[config.mk]
export PLATFORM = asap7
export DESIGN_NAME = input_conditioner
export DESIGN_NICKNAME = d
export VERILOG_FILES = /design/src/rtl/input_conditioner.sv
export SDC_FILE = /design/constraint.sdc
export NUM_CORES = 1
export LEC_CHECK = 0
export BUFFER_PORTS_ARGS = -buffer_cell BUFx2_ASAP7_75t_R
export CELL_PAD_IN_SITES_DETAIL_PLACEMENT = 0
export CELL_PAD_IN_SITES_GLOBAL_PLACEMENT = 1
export CORE_ASPECT_RATIO = 0.5
export CORE_MARGIN = 2
export CORE_UTILIZATION = 30
export CORNER = BC
export DETAILED_ROUTE_END_ITERATION = 8
export PLACE_DENSITY_LB_ADDON = 0.15
export SYNTH_ARGS = -nofsm -noshare
export SYNTH_HDL_FRONTEND = slang
export SYNTH_SLANG_ARGS = --single-unit
[constraint.sdc]
# times in ps, capacitances in fF
create_clock -name clock -period 430 [get_ports clock]
set_input_delay 21.5 -clock clock [delete_from_list [all_inputs] [get_ports clock]]
set_output_delay 21.5 -clock clock [all_outputs]
set_load 10 [all_outputs]
[src/rtl/input_conditioner.sv]
// ----------------------------------------------------------------------------
// input_conditioner
//   Board front end for the ALU top. Brings raw push-buttons and switches into
//   the clock domain, debounces every button independently and turns each
//   confirmed press into a single-cycle one-hot strobe. The synchronised
//   switch value is captured alongside the strobe and held until the next one.
// ----------------------------------------------------------------------------
module input_conditioner #(
  parameter int NB_INPUT_SELECT = 3,        // bit0=DATA_A, bit1=DATA_B, bit2=OP_CODE
  parameter int NB_DATA_IN      = 8,        // switch bus width
  parameter int DEBOUNCE_CYCLES = 1000000   // stable samples needed to confirm (>=2)
) (
  input  logic                       clock,
  input  logic                       i_rst,
  input  logic [NB_INPUT_SELECT-1:0] i_btn_raw,
  input  logic [NB_DATA_IN-1:0]      i_sw_raw,
  output logic [NB_INPUT_SELECT-1:0] o_btn,
  output logic [NB_DATA_IN-1:0]      o_sw_data,
  output logic                       o_valid
);

  localparam int NB_DEB_CNT = $clog2(DEBOUNCE_CYCLES);

  // Counter constants sized to the counter so every compare/assign is width-exact.
  localparam logic [NB_DEB_CNT-1:0] CNT_ZERO = '0;
  localparam logic [NB_DEB_CNT-1:0] CNT_ONE  = NB_DEB_CNT'(1);
  localparam logic [NB_DEB_CNT-1:0] CNT_LAST = NB_DEB_CNT'(DEBOUNCE_CYCLES - 1);

  localparam logic [NB_INPUT_SELECT-1:0] SEL_ZERO = '0;
  localparam logic [NB_INPUT_SELECT-1:0] SEL_ONE  = NB_INPUT_SELECT'(1);
  localparam logic [NB_DATA_IN-1:0]      SW_ZERO  = '0;

  typedef enum logic [1:0] {
    IDLE         = 2'd0,
    PRESS_WAIT   = 2'd1,
    PRESSED      = 2'd2,
    RELEASE_WAIT = 2'd3
  } deb_state_t;

  // --------------------------------------------------------------------------
  // Two-flop synchronisers. Only the second stage (btn_s / sw_s) is used by
  // downstream logic; the first stage may go metastable.
  // --------------------------------------------------------------------------
  logic [NB_INPUT_SELECT-1:0] btn_meta;
  logic [NB_INPUT_SELECT-1:0] btn_s;
  logic [NB_DATA_IN-1:0]      sw_meta;
  logic [NB_DATA_IN-1:0]      sw_s;

  // Synchronise raw buttons and switches into the clock domain.
  always_ff @(posedge clock or posedge i_rst) begin
    if (i_rst) begin
      btn_meta <= SEL_ZERO;
      btn_s    <= SEL_ZERO;
      sw_meta  <= SW_ZERO;
      sw_s     <= SW_ZERO;
    end else begin
      btn_meta <= i_btn_raw;
      btn_s    <= btn_meta;
      sw_meta  <= i_sw_raw;
      sw_s     <= sw_meta;
    end
  end

  // --------------------------------------------------------------------------
  // Per-button debounce FSM. The counter tracks how many consecutive samples
  // have disagreed with the confirmed level; it is cleared on every state
  // change and never exceeds CNT_LAST, so it cannot wrap.
  // press_evt is registered so a confirmed press appears one cycle after the
  // confirming sample, and the output stage adds one more register.
  // --------------------------------------------------------------------------
  logic [NB_INPUT_SELECT-1:0] press_evt;

  for (genvar g = 0; g < NB_INPUT_SELECT; g++) begin : g_deb
    deb_state_t            state;
    deb_state_t            state_next;
    logic [NB_DEB_CNT-1:0] cnt;
    logic [NB_DEB_CNT-1:0] cnt_next;
    logic                  press_set;
    logic                  press_q;

    // State, counter and press-event registers for this button.
    always_ff @(posedge clock or posedge i_rst) begin
      if (i_rst) begin
        state   <= IDLE;
        cnt     <= CNT_ZERO;
        press_q <= 1'b0;
      end else begin
        state   <= state_next;
        cnt     <= cnt_next;
        press_q <= press_set;
      end
    end

    // Next-state and counter update from the synchronised button level.
    always_comb begin
      state_next = state;
      cnt_next   = cnt;
      case (state)
        IDLE: begin
          if (btn_s[g]) begin
            state_next = PRESS_WAIT;
            cnt_next   = CNT_ONE;
          end else begin
            state_next = IDLE;
            cnt_next   = CNT_ZERO;
          end
        end
        PRESS_WAIT: begin
          if (!btn_s[g]) begin
            state_next = IDLE;
            cnt_next   = CNT_ZERO;
          end else if (cnt == CNT_LAST) begin
            state_next = PRESSED;
            cnt_next   = CNT_ZERO;
          end else begin
            state_next = PRESS_WAIT;
            cnt_next   = cnt + CNT_ONE;
          end
        end
        PRESSED: begin
          if (!btn_s[g]) begin
            state_next = RELEASE_WAIT;
            cnt_next   = CNT_ONE;
          end else begin
            state_next = PRESSED;
            cnt_next   = CNT_ZERO;
          end
        end
        RELEASE_WAIT: begin
          if (btn_s[g]) begin
            state_next = PRESSED;
            cnt_next   = CNT_ZERO;
          end else if (cnt == CNT_LAST) begin
            state_next = IDLE;
            cnt_next   = CNT_ZERO;
          end else begin
            state_next = RELEASE_WAIT;
            cnt_next   = cnt + CNT_ONE;
          end
        end
        default: begin
          state_next = IDLE;
          cnt_next   = CNT_ZERO;
        end
      endcase
    end

    // Press event fires only on the PRESS_WAIT -> PRESSED transition; releases are silent.
    always_comb begin
      if ((state == PRESS_WAIT) && btn_s[g] && (cnt == CNT_LAST)) begin
        press_set = 1'b1;
      end else begin
        press_set = 1'b0;
      end
    end

    assign press_evt[g] = press_q;
  end

  // --------------------------------------------------------------------------
  // Output stage. Only the lowest-index event is forwarded; simultaneous
  // higher-index events are dropped, matching the downstream priority
  // DATA_A > DATA_B > OP_CODE.
  // --------------------------------------------------------------------------
  logic [NB_INPUT_SELECT-1:0] press_first;

  // Isolate the lowest set bit of the event vector (x & -x).
  always_comb begin
    press_first = press_evt & (~press_evt + SEL_ONE);
  end

  // Register the strobe and capture the switch value only when a strobe fires.
  always_ff @(posedge clock or posedge i_rst) begin
    if (i_rst) begin
      o_btn     <= SEL_ZERO;
      o_valid   <= 1'b0;
      o_sw_data <= SW_ZERO;
    end else begin
      o_btn   <= press_first;
      o_valid <= |press_evt;
      if (|press_evt) begin
        o_sw_data <= sw_s;
      end else begin
        o_sw_data <= o_sw_data;
      end
    end
  end

endmodule

# ---- Word level (Yosys, flattened, before mapping)
# Cells that the tools add are included.
dict set report word_totals {
  input_bits 13
  out_inout_bits 12
  reg_bits 103
  wordCells 86
}
dict set report op_classes {
  addsub 4
  eq_ne 12
  bitwise 2
  reduce_logical 10
  mux 42
}
# operator count
set op_table {}
lappend op_table {{$pmux 20 s4} 3}
lappend op_table {{$mux 20} 9}
lappend op_table {{$add 20x1->20 const B} 3}
lappend op_table {{$eq 20x20->1 const B} 3}
lappend op_table {{$mux 2} 12}
lappend op_table {{$pmux 2 s4} 3}
lappend op_table {{$mux 1} 15}
lappend op_table {{$eq 2x2->1 const B} 6}
lappend op_table {{$eq 2x1->1 const B} 3}
lappend op_table {{$logic_and 1x1->1} 6}
lappend op_table {{$logic_not 2->1} 3}
lappend op_table {{$add 3x1->3 const B} 1}
lappend op_table {{$and 3x3->3} 1}
lappend op_table {{$not 3->3} 1}
lappend op_table {{$reduce_or 3->1} 1}

# ---- Depth between registers and ports, before layout
# Gate-level depths: netlist (run 1).
dict set report depth {
  depth_word 4
  depth_mapped 6
}

# ---- Worst setup path before layout (run 1)
# Ideal clock, no wire load.
dict set report synth_path {
  path_type {flip-flop to flip-flop}
  from {register g_deb[1].cnt[0]}
  to {register g_deb[1].cnt[10]}
  t_required_ps 425.0
  arrival_ps 199.4
  path_slack_ps 225.6
  n_path_buf 2
  setup_ps 5.0
  stages_incl_launch_ff 7
  cell_sequence {DFFASRHQNx1 OR5x1 BUFx3 OR5x1 OA21x2 BUFx6f AND2x2}
}
dict set report synth_between {
  elab_chain_cells 4
}
# element line_no
set synth_lines {}
lappend synth_lines {{start, declared} 76} ;# logic [NB_DEB_CNT-1:0] cnt;
lappend synth_lines {{start signal, assigned} 89} ;# cnt <= cnt_next;
lappend synth_lines {{$add 20x1->20 / $eq 20x20->1 (equally long branches)} --}
lappend synth_lines {{$mux 20 *} {112, 133}}
lappend synth_lines {{$mux 20, on equally long branches} {130, 109}}
lappend synth_lines {{$pmux 20 s4 *} 98} ;# case (state)
lappend synth_lines {{named net g_deb[1].cnt_next[10]} 77} ;# logic [NB_DEB_CNT-1:0] cnt_next;
# The timed path passes the listed nets; every way through them passes the cells marked *.
# A chain may end at the register's enable or synchronous reset.

# ---- Worst setup path after layout (run 1)
dict set report layout_path {
  from {register g_deb[0].cnt[0]}
  to {register g_deb[0].cnt[13]}
}
dict set report layout_between {
  elab_chain_cells 4
}
# element line_no
set layout_lines {}
lappend layout_lines {{start, declared} 76}
lappend layout_lines {{start signal, assigned} 89}
lappend layout_lines {{$add 20x1->20 / $eq 20x20->1 (equally long branches)} --}
lappend layout_lines {{$mux 20 *} {112, 133}}
lappend layout_lines {{$mux 20, on equally long branches} {130, 109}}
lappend layout_lines {{$pmux 20 s4 *} 98}
lappend layout_lines {{named net g_deb[0].cnt_next[13]} 77}
# Marks and branches as above.

==> summary.txt, run 1 <==
Worst setup path
  – CP peak stage delay: 58 ps
  – Crit path max fanout: 17
  – WP data required: 470 ps
  – Slowest cell on the critical path: OR5x1
  – Crit path max-delay family: simple AND/OR/NAND/NOR gates
  – CP arrival: 281 ps
  – CP Buf/Inv Count: 0
  – Critical-path cell list: OR5x1 > OR4x1 > OA31x2 > OA211x2
  – Reg-to-reg critical path startpoint: g_deb[0].cnt[0]$_DFF_PP0_
  – CP Capture Type: register
  – CP startpoint kind: register
  – Worst Setup Path Type: reg2reg
  – Critical path launch point: g_deb[0].cnt[0]$_DFF_PP0_

STA
  – Setup violators final: 0
  – Clock Skew: 3.13 ps
  – Worst-margin pin slew: 153 ps
  – Worst Hold Slack: 11.7 ps
  – Slew headroom: 52.2%
  – RSZ-0062 raised after global routing: no
  – Final min period: 241 ps
  – Setup TNS: 0 ps
  – Hold Vio Cnt, Final: 0
  – Fmax: 4150 MHz
  – Fin crit share: 56.0%
  – Slew Limit Fails: 0

Route
  – Pre-antenna DRT Iters: 2
  – Number of DRC markers in iteration 0: 98
  – WL/cell: 1.76 um
  – DR WL M4: 62 um
  – Routed wire length: 1200 um
  – DRC viols: 0
  – Routed Antenna Nets: 0
  – Via count: 4,335
  – Via-to-Cell Ratio: 6.38
  – WL M2: 504 um
  – M3 WL: 588 um

Floorplan
  – Core Area: 226 um2
  – # IOs: 25
  – Die area: 378 um2
  – DIE HEIGHT: 14.8 um
  – Core Rows: 39
  – Die X: 25.6 um
  – Initial core utilization: 30.8%

Placed design
  – Port bufs: 24
  – Detailed Place HPWL: 816 um
  – RD Place Congestion: 0.530

Outcome
  – Status: completed

GRT
  – Global-route wire length before repair: 1980 um
  – Vias in the first global route: 4,120
  – GRT Overall Usage: 4.11%
  – Largest net degree at the start of global routing: 47
  – Grt total ovfl: 0

Layout
  – Final nets: 609
  – Area of the multi-input gates: 26.7 um2
  – Most frequent cells in the layout: DFFASRHQNx1, TIEHIx1, INVx1
  – Antenna cell count: 0
  – Finished Core Util: 36.3%
  – Fill count: 1,065
  – Seq. cell area: 39.0 um2
  – Fraction of layout cells with a size suffix above 1: 26.0%
  – Syn-to-layout area delta: 17.8%

Clock tree
  – Clk buf depth: 2
  – CTS buffer count: 9
  – Post-cts resize count: 0
  – Clock sink count: 103
  – Clock transition at path regs: 15 ps
  – CTS H-tree lvls: 3
  – Worst-skew pair later-pin latency: 44 ps
  – CTS root buf: BUFx8
  – CTS tree: done

Power
  – VDD IR max: 2.43 mV
  – Clk pwr share: 48.1%
  – Pleak: 34.9 nW
  – Comb pwr share: 7.1%
  – Sw Share: 30.8%
  – Sequential share of power: 44.8%
  – Pwr/cell area: 6250 nW/um2
  – Cell Int Power: 0.000355 W
  – Design Power: 0.000513 W
  – NetSw: 0.000158 W

Yosys
  – Sequential area share after synthesis: 56.0%
  – Syn Area/Cell: 0.160 um2
  – Synthesized cell area: 69.8 um2
  – Yosys warning count: 1
  – Syn Inst Count: 435
  – Post-synth cell types: 28
  – Yosys reg bits: 103

Flow run
  – Max-cap violations: 0

Min path
  – Hold Crit Class: in2async
flip-flops by register name (all words and copies together) (netlist names), 3 cells and up:
signal and count:
o_sw_data 8, btn_s 3, btn_meta 3, g_deb.cnt 60
o_btn 3, g_deb.state 6, g_deb.press_q 3, sw_s 8
sw_meta 8
synthesized netlist by cell type, drive strengths merged:
cell	number	share of area (%)
OR4	19	2.8
AND2	13	1.6
OR3	25	3.2
AOI21	1	0.17
OR5	11	1.8
BUF	11	1.3
DFFASRHQN	103	56
NOR2	12	1.5
AND5	3	0.50
AND4	1	0.15
OA211	12	2.0
OA21	16	2.3
XNOR2	7	1.6
AO21	5	0.63
AND3	40	5.0
OA31	3	0.94
NOR3	7	1.6
AO31	9	3.0
NAND2	36	4.5
OR2	14	1.8
INV	70	4.4
XOR2	5	1.1
OAI21	11	1.8
TIEHI	1	0.063
path summary, 6_finish.rpt:
| check | cells past startpoint | slack [ps] | to |
|---|---|---|---|
| min in group clock | 4 | 12 | sw_meta[2]$_DFF_PP0_ |
| hold reg to reg | 1 | 29 | sw_s[4]$_DFF_PP0_ |
| max in group asynchronous | 3 | 334 | g_deb[0].cnt[17]$_DFF_PP0_ |
| hold / removal | 2 | 12 | sw_s[1]$_DFF_PP0_ |
| setup / recovery | 4 | 189 | g_deb[0].cnt[13]$_DFF_PP0_ |
| setup reg to reg | 4 | 189 | g_deb[0].cnt[13]$_DFF_PP0_ |
through the flow:
| stage | area (um2) | setup WS (ps) | std cells |
|---|---|---|---|
| 2_1_floorplan | 74.2 | 219 | 537 |
| 3_3_place_gp | 77.5 | 196 | 630 |
| 3_5_place_dp | 77.5 | 195 | 630 |
| 4_1_cts | 82.2 | 192 | 679 |
| 5_1_grt | 82.2 | 182 | 679 |
| 6_report | 82.2 | 189 | 679 |
kinds of logic after synthesis:
| group | after synthesis | share of synthesized area [%] |
|---|---|---|
| AOI/OAI and AO/OA | 57 | 10.9 |
| xor gates and xnor gates | 12 | 2.76 |
| buffers and inverters | 81 | 5.69 |
| DFF | 103 | 56.0 |
| other | 1 | 0.0627 |
| and+or+nand+nor | 181 | 24.6 |
layout make-up:
cell class,count,area share [%]
well taps,78,2.77
clock inverters,4,0.443
clock buffers,12,2.31
tie cells,103,5.48
inverters,70,3.74
flip-flops and latches,103,47.5
multi-input cells,250,32.5
repair buffers,59,5.27
routing by layer:
| layer | GRT usage, % | share of wire, % |
|---|---|---|
| M6 | 0 | 0 |
| M4 | 1.57 | 5.2 |
| M5 | 1.54 | 3.3 |
| M3 | 8.08 | 49 |
| M2 | 8.92 | 42 |
| M7 | 0 | 0 |
worst register-to-register path, stage by stage, from the launching register on:
cell,delay [ps]
DFFASRHQNx1,55
OR5x1,58
OR4x1,47
OA31x2,36
OA211x2,41
power groups by stage:
| stage | Combinational (W) | Sequential [W] | Clock, W |
|---|---|---|---|
| finish | 0.0000365 | 0.000230 | 0.000247 |
| global route | 0.0000393 | 0.000230 | 0.000266 |
| CTS | 0.0000366 | 0.000230 | 0.000255 |
| detailed placement | 0.0000300 | 0.000235 | 0 |
| global placement | 0.0000301 | 0.000235 | 0 |
| floorplan | 0.0000250 | 0.000236 | 0 |
repair_timing:
action / 4_1_cts / 5_1_grt
setup buffers: 0 / 0
endpoints found under the hold margin: 11 / 0
hold buffers: 33 / 0
Note: power is estimated with default switching activity, not from simulation.
==> run 2: changes to the inputs <==
Settings changed: ABC_AREA set to 1.
Clock period 430 ps to 216 ps, I/O delays scaled along.
==> run 2 against run 1 <==
  * Non-clock buffer count rose by 27
  * Largest power group unchanged
  * Clock skew up 0.85 ps
  * Clock power increased by 100%
  * Hold slack got worse by 11 ps
  * Wire length is 5.2% higher
  * Sequential share of layout area down 6.1 points
  * Sequential cell count stayed put
  * Critical path type unchanged
  * Highest routed layer unchanged
  * Die area up 9.6%
  * Global-route usage shrank 0.11 points
  * Register-to-register slack lost 170 ps
  * Count of clock-buffer cells in the layout down 2
  * Sequential power rose by 98%
==> summary.txt, run 2 <==
Route
  – M3 WL: 621 um (was 588 um)
  – WL/cell: 1.56 um (was 1.76 um)
  – Routed wire length: 1260 um (was 1200 um)
  – DR WL M4: 46 um (was 62 um)
  – Number of DRC markers in iteration 0: 124 (was 98)
  – Via-to-Cell Ratio: 5.69 (was 6.38)
  – WL M2: 554 um (was 504 um)
  – Top sig layer: M5 (unchanged)
  – Via count: 4,586 (was 4,335)
  – DRC viols: 0 (unchanged)
  – Pre-antenna DRT Iters: 3 (was 2)
  – Routed Antenna Nets: 0 (unchanged)

Worst setup path
  – CP arrival: 230 ps (was 281 ps)
  – R2r setup slk: 15 ps (was 189 ps)
  – Reg-to-reg critical path startpoint: g_deb[0].cnt[4]$_DFF_PP0_ (was g_deb[0].cnt[0]$_DFF_PP0_)
  – Reg-to-reg endpoint: g_deb[0].cnt[15]$_DFF_PP0_ (was g_deb[0].cnt[13]$_DFF_PP0_)
  – WP data required: 246 ps (was 470 ps)
  – Worst r2r path cells: 7 (was 4)
  – Crit path max fanout: 5 (was 17)
  – CP Capture Type: register (unchanged)
  – Worst Setup Path Type: reg2reg (unchanged)
  – CP startpoint kind: register (unchanged)
  – Critical path launch point: g_deb[0].cnt[4]$_DFF_PP0_ (was g_deb[0].cnt[0]$_DFF_PP0_)

Clock tree
  – Hold buffers post-CTS: 45 (was 33)
  – Clk buf depth: 2 (unchanged)
  – CTS H-tree lvls: 3 (unchanged)
  – CTS buffer count: 9 (unchanged)
  – Worst-skew pair later-pin latency: 45 ps (was 44 ps)
  – CTS tree: done (unchanged)
  – Post-CTS Setup Inserts: 0 (unchanged)
  – CTS root buf: BUFx8 (unchanged)
  – Clock sink count: 103 (unchanged)
  – Clock transition at path regs: 16 ps (was 15 ps)
  – Post-cts resize count: 0 (unchanged)

STA
  – Setup TNS: 0 ps (unchanged)
  – Worst-margin pin slew: 122 ps (was 153 ps)
  – Hold Vio Cnt, Final: 0 (unchanged)
  – Fin crit share: 92.9% (was 56.0%)
  – Setup violators final: 0 (unchanged)
  – Slack of the critical path: 15.3 ps (was 189 ps)
  – Slew Limit Fails: 0 (unchanged)
  – Fmax: 4980 MHz (was 4150 MHz)
  – RSZ-0062 raised after global routing: no (unchanged)
  – Final min period: 201 ps (was 241 ps)
  – Clock Skew: 3.98 ps (was 3.13 ps)
  – Slew headroom: 61.9% (was 52.2%)

Layout
  – Largest register FFs: 60 (unchanged)
  – Fraction of layout cells with a size suffix above 1: 27.3% (was 26.0%)
  – Final nets: 732 (was 609)
  – Fill count: 1,268 (was 1,065)
  – Finished Core Util: 37.3% (was 36.3%)
  – Most frequent cells in the layout: DFFASRHQNx1, TIEHIx1, INVx1 (unchanged)
  – Antenna cell count: 0 (unchanged)
  – Top reg by flops: g_deb.cnt (unchanged)
  – Syn-to-layout area delta: 20.3% (was 17.8%)

Power
  – Sequential share of power: 43.5% (was 44.8%)
  – Cell Int Power: 0.000700 W (was 0.000355 W)
  – Pwr/cell area: 11,100 nW/um2 (was 6250 nW/um2)
  – VDD IR max: 4.30 mV (was 2.43 mV)
  – Clk pwr share: 47.6% (was 48.1%)
  – Sw Share: 33.2% (was 30.8%)
  – NetSw: 0.000348 W (was 0.000158 W)
  – Pleak: 42.7 nW (was 34.9 nW)
  – Design Power: 0.00105 W (was 0.000513 W)
  – Comb pwr share: 8.9% (was 7.1%)

Yosys
  – Post-synthesis async set-or-reset flop share: 100% (unchanged)
  – Post-synth cell types: 30 (was 28)
  – Syn Inst Count: 526 (was 435)
  – Top FF cell, synth: DFFASRHQNx1 (unchanged)
  – Top post-synthesis cells by count: DFFASRHQNx1, INVx1, NOR2x1, NAND2x1, AND3x1 (was DFFASRHQNx1, INVx1, AND3x1, NAND2x1, OR3x1)
  – Area contributors post-synth: DFFASRHQNx1, NOR2x1, NAND2x1 (was DFFASRHQNx1, AND3x1, NAND2x1)
  – Area share of the largest cell type after synthesis: 49.9% (was 56.0%)
  – Synthesized cell area: 78.3 um2 (was 69.8 um2)
  – Yosys warning count: 1 (unchanged)
  – Syn Area/Cell: 0.149 um2 (was 0.160 um2)
  – Yosys reg bits: 103 (unchanged)
  – Count leader, synth: DFFASRHQNx1 (unchanged)
  – Sequential area share after synthesis: 49.9% (was 56.0%)
  – Post-synth top area cell: DFFASRHQNx1 (unchanged)

Placed design
  – Port bufs: 24 (unchanged)
  – Setup WS pre-CTS: 19.4 ps (was 195 ps)
  – RD Place Congestion: 0.526 (was 0.530)
  – Detailed Place HPWL: 927 um (was 816 um)

Floorplan
  – Core Rows: 41 (was 39)
  – # IOs: 25 (unchanged)
  – Die area: 414 um2 (was 378 um2)
  – Core Area: 252 um2 (was 226 um2)
  – Die X: 26.8 um (was 25.6 um)
  – Initial core utilization: 31.0% (was 30.8%)
  – DIE HEIGHT: 15.4 um (was 14.8 um)

GRT
  – Vias in the first global route: 4,536 (was 4,120)
  – Global-route wire length before repair: 2160 um (was 1980 um)
  – Largest net degree at the start of global routing: 36 (was 47)
  – GRT Overall Usage: 3.99% (was 4.11%)
  – Grt total ovfl: 0 (unchanged)

Flow run
  – Max-cap violations: 0 (unchanged)

Min path
  – Hold Crit Class: in2async (unchanged)

Outcome
  – Status: completed (unchanged)
## run 2: cell types whose count changed in the layout (fill, tap and decap cells not counted), moves of 15 or more
cell / delta
AOI21x1: +15
NAND2x1: +31
NOR2x1: +63
OR3x1: -24
## run 2: stage by stage
stage          hold WS, ps  instances  cell area [um2]
3_5_place_dp          12.0        745             88.0
4_1_cts              0.583        806             94.2
6_report             0.466        806             94.2
5_1_grt               2.31        806             94.2
2_1_floorplan        0.828        628             82.8
3_3_place_gp          11.9        745             88.0
## run 2: worst max-delay path: stages (launching register included)
cell and delay [ps]:
DFFASRHQNx1 52, NOR2x1 21, NAND2x1 19, NOR2x2 19, NAND2x2 22, NOR2x2 19
NAND2x1 12, AND3x1 18
## run 2: cell families after synthesis
logic type	synth area share, %
buf+inv	6.11
xor+xnor	2.46
compound gates	7.09
other cells	0.0559
flops	49.9
simple gates	34.4
## run 2: power groups by stage
stage               clock [W]  combinational (W)  sequential [W]
finish               0.000499          0.0000931        0.000456
global route         0.000536           0.000100        0.000456
CTS                  0.000513          0.0000938        0.000457
detailed placement          0          0.0000761        0.000468
global placement            0          0.0000761        0.000468
floorplan                   0          0.0000595        0.000468
## run 2: worst max path at each step
stage                                       endpoint  slack, ps  depth (start not counted)
after floorplan           g_deb[1].cnt[13]$_DFF_PP0_         13                          7
final                     g_deb[0].cnt[15]$_DFF_PP0_         15                          7
after global routing      g_deb[2].cnt[19]$_DFF_PP0_          8                          8
after detailed placement  g_deb[2].cnt[19]$_DFF_PP0_         19                          8
after CTS                 g_deb[2].cnt[19]$_DFF_PP0_         16                          8
after global placement    g_deb[2].cnt[19]$_DFF_PP0_         21                          8
## run 2: cell type report
class / instances / area, um2 / area share, %
Clock buffer: 10 / 1.65 / 1.75
Clock inverter: 6 / 1.24 / 1.32
Inverter: 92 / 4.18 / 4.44
Multi-Input combinational cell: 324 / 34.4 / 36.6
Sequential cell: 103 / 39.0 / 41.4
Tap cell: 82 / 2.39 / 2.54
Tie cell: 103 / 4.51 / 4.78
Timing Repair Buffer: 86 / 6.75 / 7.17
## run 2: per-layer routing
layer  GRT usage [%]  up-vias
M6                 0        0
M4              1.66       32
M1                 -     1885
M5              1.23        0
M2              8.86     2591
M7                 0        -
M3              7.78       78
==> run 3: changes to the inputs <==
Settings changed: CORE_ASPECT_RATIO 0.5 to unset, RECOVER_POWER set to 50.
==> run 3 against run 2 <==
  * Fmax shrank 0.99%
  * Worst setup slack worse by 2.0 ps
  * Register-to-register slack got worse by 2 ps
  * Combinational power grew 2%
  * Non-clock buffer count up 16
  * Sequential share of layout area shrank 0.91 points
  * Power down 3.5%
  * Clock skew rose by 1.2 ps
  * Count of clock-buffer cells in the layout is 1 lower
  * Via count increased by 1.5%
  * Cell area is 2.2% higher
==> summary.txt, run 3 (synthesis results as in run 2) <==
STA
  – Final min period: 203 ps (was 201 ps)
  – Fin crit share: 93.8% (was 92.9%)
  – Slack of the critical path: 13.3 ps (was 15.3 ps)
  – Worst-margin pin slew: 154 ps (was 122 ps)
  – RSZ-0062 raised after global routing: no (unchanged)
  – Slew headroom: 51.8% (was 61.9%)
  – Slew Limit Fails: 0 (unchanged)
  – Setup TNS: 0 ps (unchanged)
  – Hold Vio Cnt, Final: 0 (unchanged)
  – Clock Skew: 5.18 ps (was 3.98 ps)
  – Fmax: 4930 MHz (was 4980 MHz)
  – Setup violators final: 0 (unchanged)

Route
  – Via count: 4,657 (was 4,586)
  – Via-to-Cell Ratio: 5.43 (was 5.69)
  – DRC viols: 0 (unchanged)
  – Routed Antenna Nets: 0 (unchanged)
  – WL/cell: 1.46 um (was 1.56 um)
  – M3 WL: 610 um (was 621 um)
  – Pre-antenna DRT Iters: 4 (was 3)
  – Number of DRC markers in iteration 0: 45 (was 124)
  – WL M2: 560 um (was 554 um)
  – DR WL M4: 57 um (was 46 um)
  – Routed wire length: 1250 um (was 1260 um)

Worst setup path
  – Worst r2r path cells: 8 (was 7)
  – Critical path launch point: g_deb[2].cnt[0]$_DFF_PP0_ (was g_deb[0].cnt[4]$_DFF_PP0_)
  – CP Buf/Inv Count: 1 (was 0)
  – WP depth: 8 (was 7)
  – Crit path max fanout: 5 (unchanged)
  – Worst Setup Path Type: reg2reg (unchanged)
  – CP arrival: 241 ps (was 230 ps)
  – R2r setup slk: 13 ps (was 15 ps)
  – Crit path max-delay family: simple AND/OR/NAND/NOR gates (unchanged)
  – Critical-path cell list: NOR2x2 > NAND2x2 > NOR2x2 > NAND3x2 > INVx1 > NAND2x1 > NOR2x1 > NOR2x1 (was NOR2x1 > NAND2x1 > NOR2x2 > NAND2x2 > NOR2x2 > NAND2x1 > AND3x1)
  – CP startpoint kind: register (unchanged)
  – CP Capture Type: register (unchanged)
  – Reg-to-reg critical path startpoint: g_deb[2].cnt[0]$_DFF_PP0_ (was g_deb[0].cnt[4]$_DFF_PP0_)
  – Slowest cell on the critical path: DFFASRHQNx1 (unchanged)
  – CP peak stage delay: 56 ps (was 52 ps)
  – WP data required: 254 ps (was 246 ps)

Clock tree
  – Clock sink count: 103 (unchanged)
  – CTS tree: done (unchanged)
  – Clock transition at path regs: 30 ps (was 16 ps)
  – Worst-skew pair later-pin latency: 53 ps (was 45 ps)
  – Post-cts resize count: 0 (unchanged)
  – CTS buffer count: 9 (unchanged)
  – CTS H-tree lvls: 3 (unchanged)
  – Clk buf depth: 2 (unchanged)
  – Hold buffers post-CTS: 58 (was 45)
  – CTS root buf: BUFx4 (was BUFx8)
  – Post-CTS Setup Inserts: 0 (unchanged)

Floorplan
  – Die area: 406 um2 (was 414 um2)
  – Initial core utilization: 30.5% (was 31.0%)
  – Core Rows: 59 (was 41)
  – # IOs: 25 (unchanged)
  – Core Area: 256 um2 (was 252 um2)
  – DIE HEIGHT: 20.2 um (was 15.4 um)
  – Die X: 20.2 um (was 26.8 um)

Layout
  – Fraction of layout cells with a size suffix above 1: 28.8% (was 27.3%)
  – Antenna cell count: 0 (unchanged)
  – Largest register FFs: 60 (unchanged)
  – Top reg by flops: g_deb.cnt (unchanged)
  – Most frequent cells in the layout: DFFASRHQNx1, TIEHIx1, BUFx2 (was DFFASRHQNx1, TIEHIx1, INVx1)
  – Finished Layout Cells: 858 (was 806)
  – Final nets: 748 (was 732)
  – Syn-to-layout area delta: 23.0% (was 20.3%)
  – Finished Core Util: 37.6% (was 37.3%)

Power
  – Pwr/cell area: 10,500 nW/um2 (was 11,100 nW/um2)
  – Pleak: 43.1 nW (was 42.7 nW)
  – VDD IR max: 3.86 mV (was 4.30 mV)

Placed design
  – Setup WS pre-CTS: 18.2 ps (was 19.4 ps)
  – Detailed Place HPWL: 891 um (was 927 um)
  – RD Place Congestion: 0.540 (was 0.526)
  – Inst Count DP: 783 (was 745)
  – Port bufs: 24 (unchanged)

GRT
  – GRT Overall Usage: 3.97% (was 3.99%)
  – Largest net degree at the start of global routing: 44 (was 36)
  – Global-route wire length before repair: 2160 um (about the same)
  – Vias in the first global route: 4,633 (was 4,536)
  – Grt total ovfl: 0 (unchanged)

Min path
  – Hold Crit Class: in2reg (was in2async)
  – HP Start: i_sw_raw[2]
  – Min-Delay Path Depth: 6

Outcome
  – Status: completed (unchanged)

Flow run
  – Max-cap violations: 0 (unchanged)
==> run 3: changes by cell type in the layout (fill, tap and decap cells not counted), moves of 2 or more <==
| cell | change |
|---|---|
| BUFx2 | +15 |
| BUFx3 | +4 |
| BUFx4 | +9 |
| BUFx6f | -4 |
| BUFx8 | -9 |
| CKINVDCx10 | +2 |
| CKINVDCx5p33 | -2 |
| CKINVDCx8 | +2 |
| INVx4 | -2 |
==> run 3: where the power goes <==
part | leakage (nW) | internal, W | switching (W)
clock | 1.59 | 0.000146 | 0.000316
sequential | 10.8 | 0.000445 | 0.00000880
combinational | 30.7 | 0.0000358 | 0.0000593
==> run 3: final cells by class <==
type | count | area, um2
inverters | 92 | 4.17
fillers | 1234 | 160
clock inverters | 7 | 2.11
repair buffers | 102 | 7.68
flip-flops and latches | 103 | 39.0
multi-input cells | 324 | 34.4
clock buffers | 9 | 0.919
tie cells | 103 | 4.51
well taps | 118 | 3.44
==> run 3: metrics by stage <==
step / total power (W) / area [um2] / hold slack [ps]
floorplan: 0.000528 / 82.8 / 0.828
global placement: 0.000541 / 89.1 / 12.0
detailed placement: 0.000542 / 89.1 / 12.0
CTS: 0.00103 / 96.4 / 0.182
global route: 0.00106 / 96.3 / 9.28
finish: 0.00101 / 96.3 / 12.4
==> run 3: per-layer routing <==
| layer | global-route usage [%] | share of wire, % |
|---|---|---|
| M7 | 0 | 0 |
| M6 | 0 | 0 |
| M5 | 0.944 | 1.8 |
| M4 | 1.43 | 4.6 |
| M3 | 7.83 | 49 |
| M2 | 9.16 | 45 |
==> run 3: worst register-to-register path: cells and delay by family, from the launching register on <==
family                 cells  stage delay (ps)
buffers and inverters      1               17
DFF                        1               56
and+or+nand+nor            7              116
==> run 3: path summary, 6_finish.rpt <==
path / endpoint
max in group asynchronous: g_deb[2].cnt[19]$_DFF_PP0_
min reg2reg: sw_s[4]$_DFF_PP0_
max reg2reg: g_deb[2].cnt[19]$_DFF_PP0_
max: g_deb[2].cnt[19]$_DFF_PP0_
min in group asynchronous: g_deb[0].cnt[19]$_DFF_PP0_
min: sw_meta[2]$_DFF_PP0_
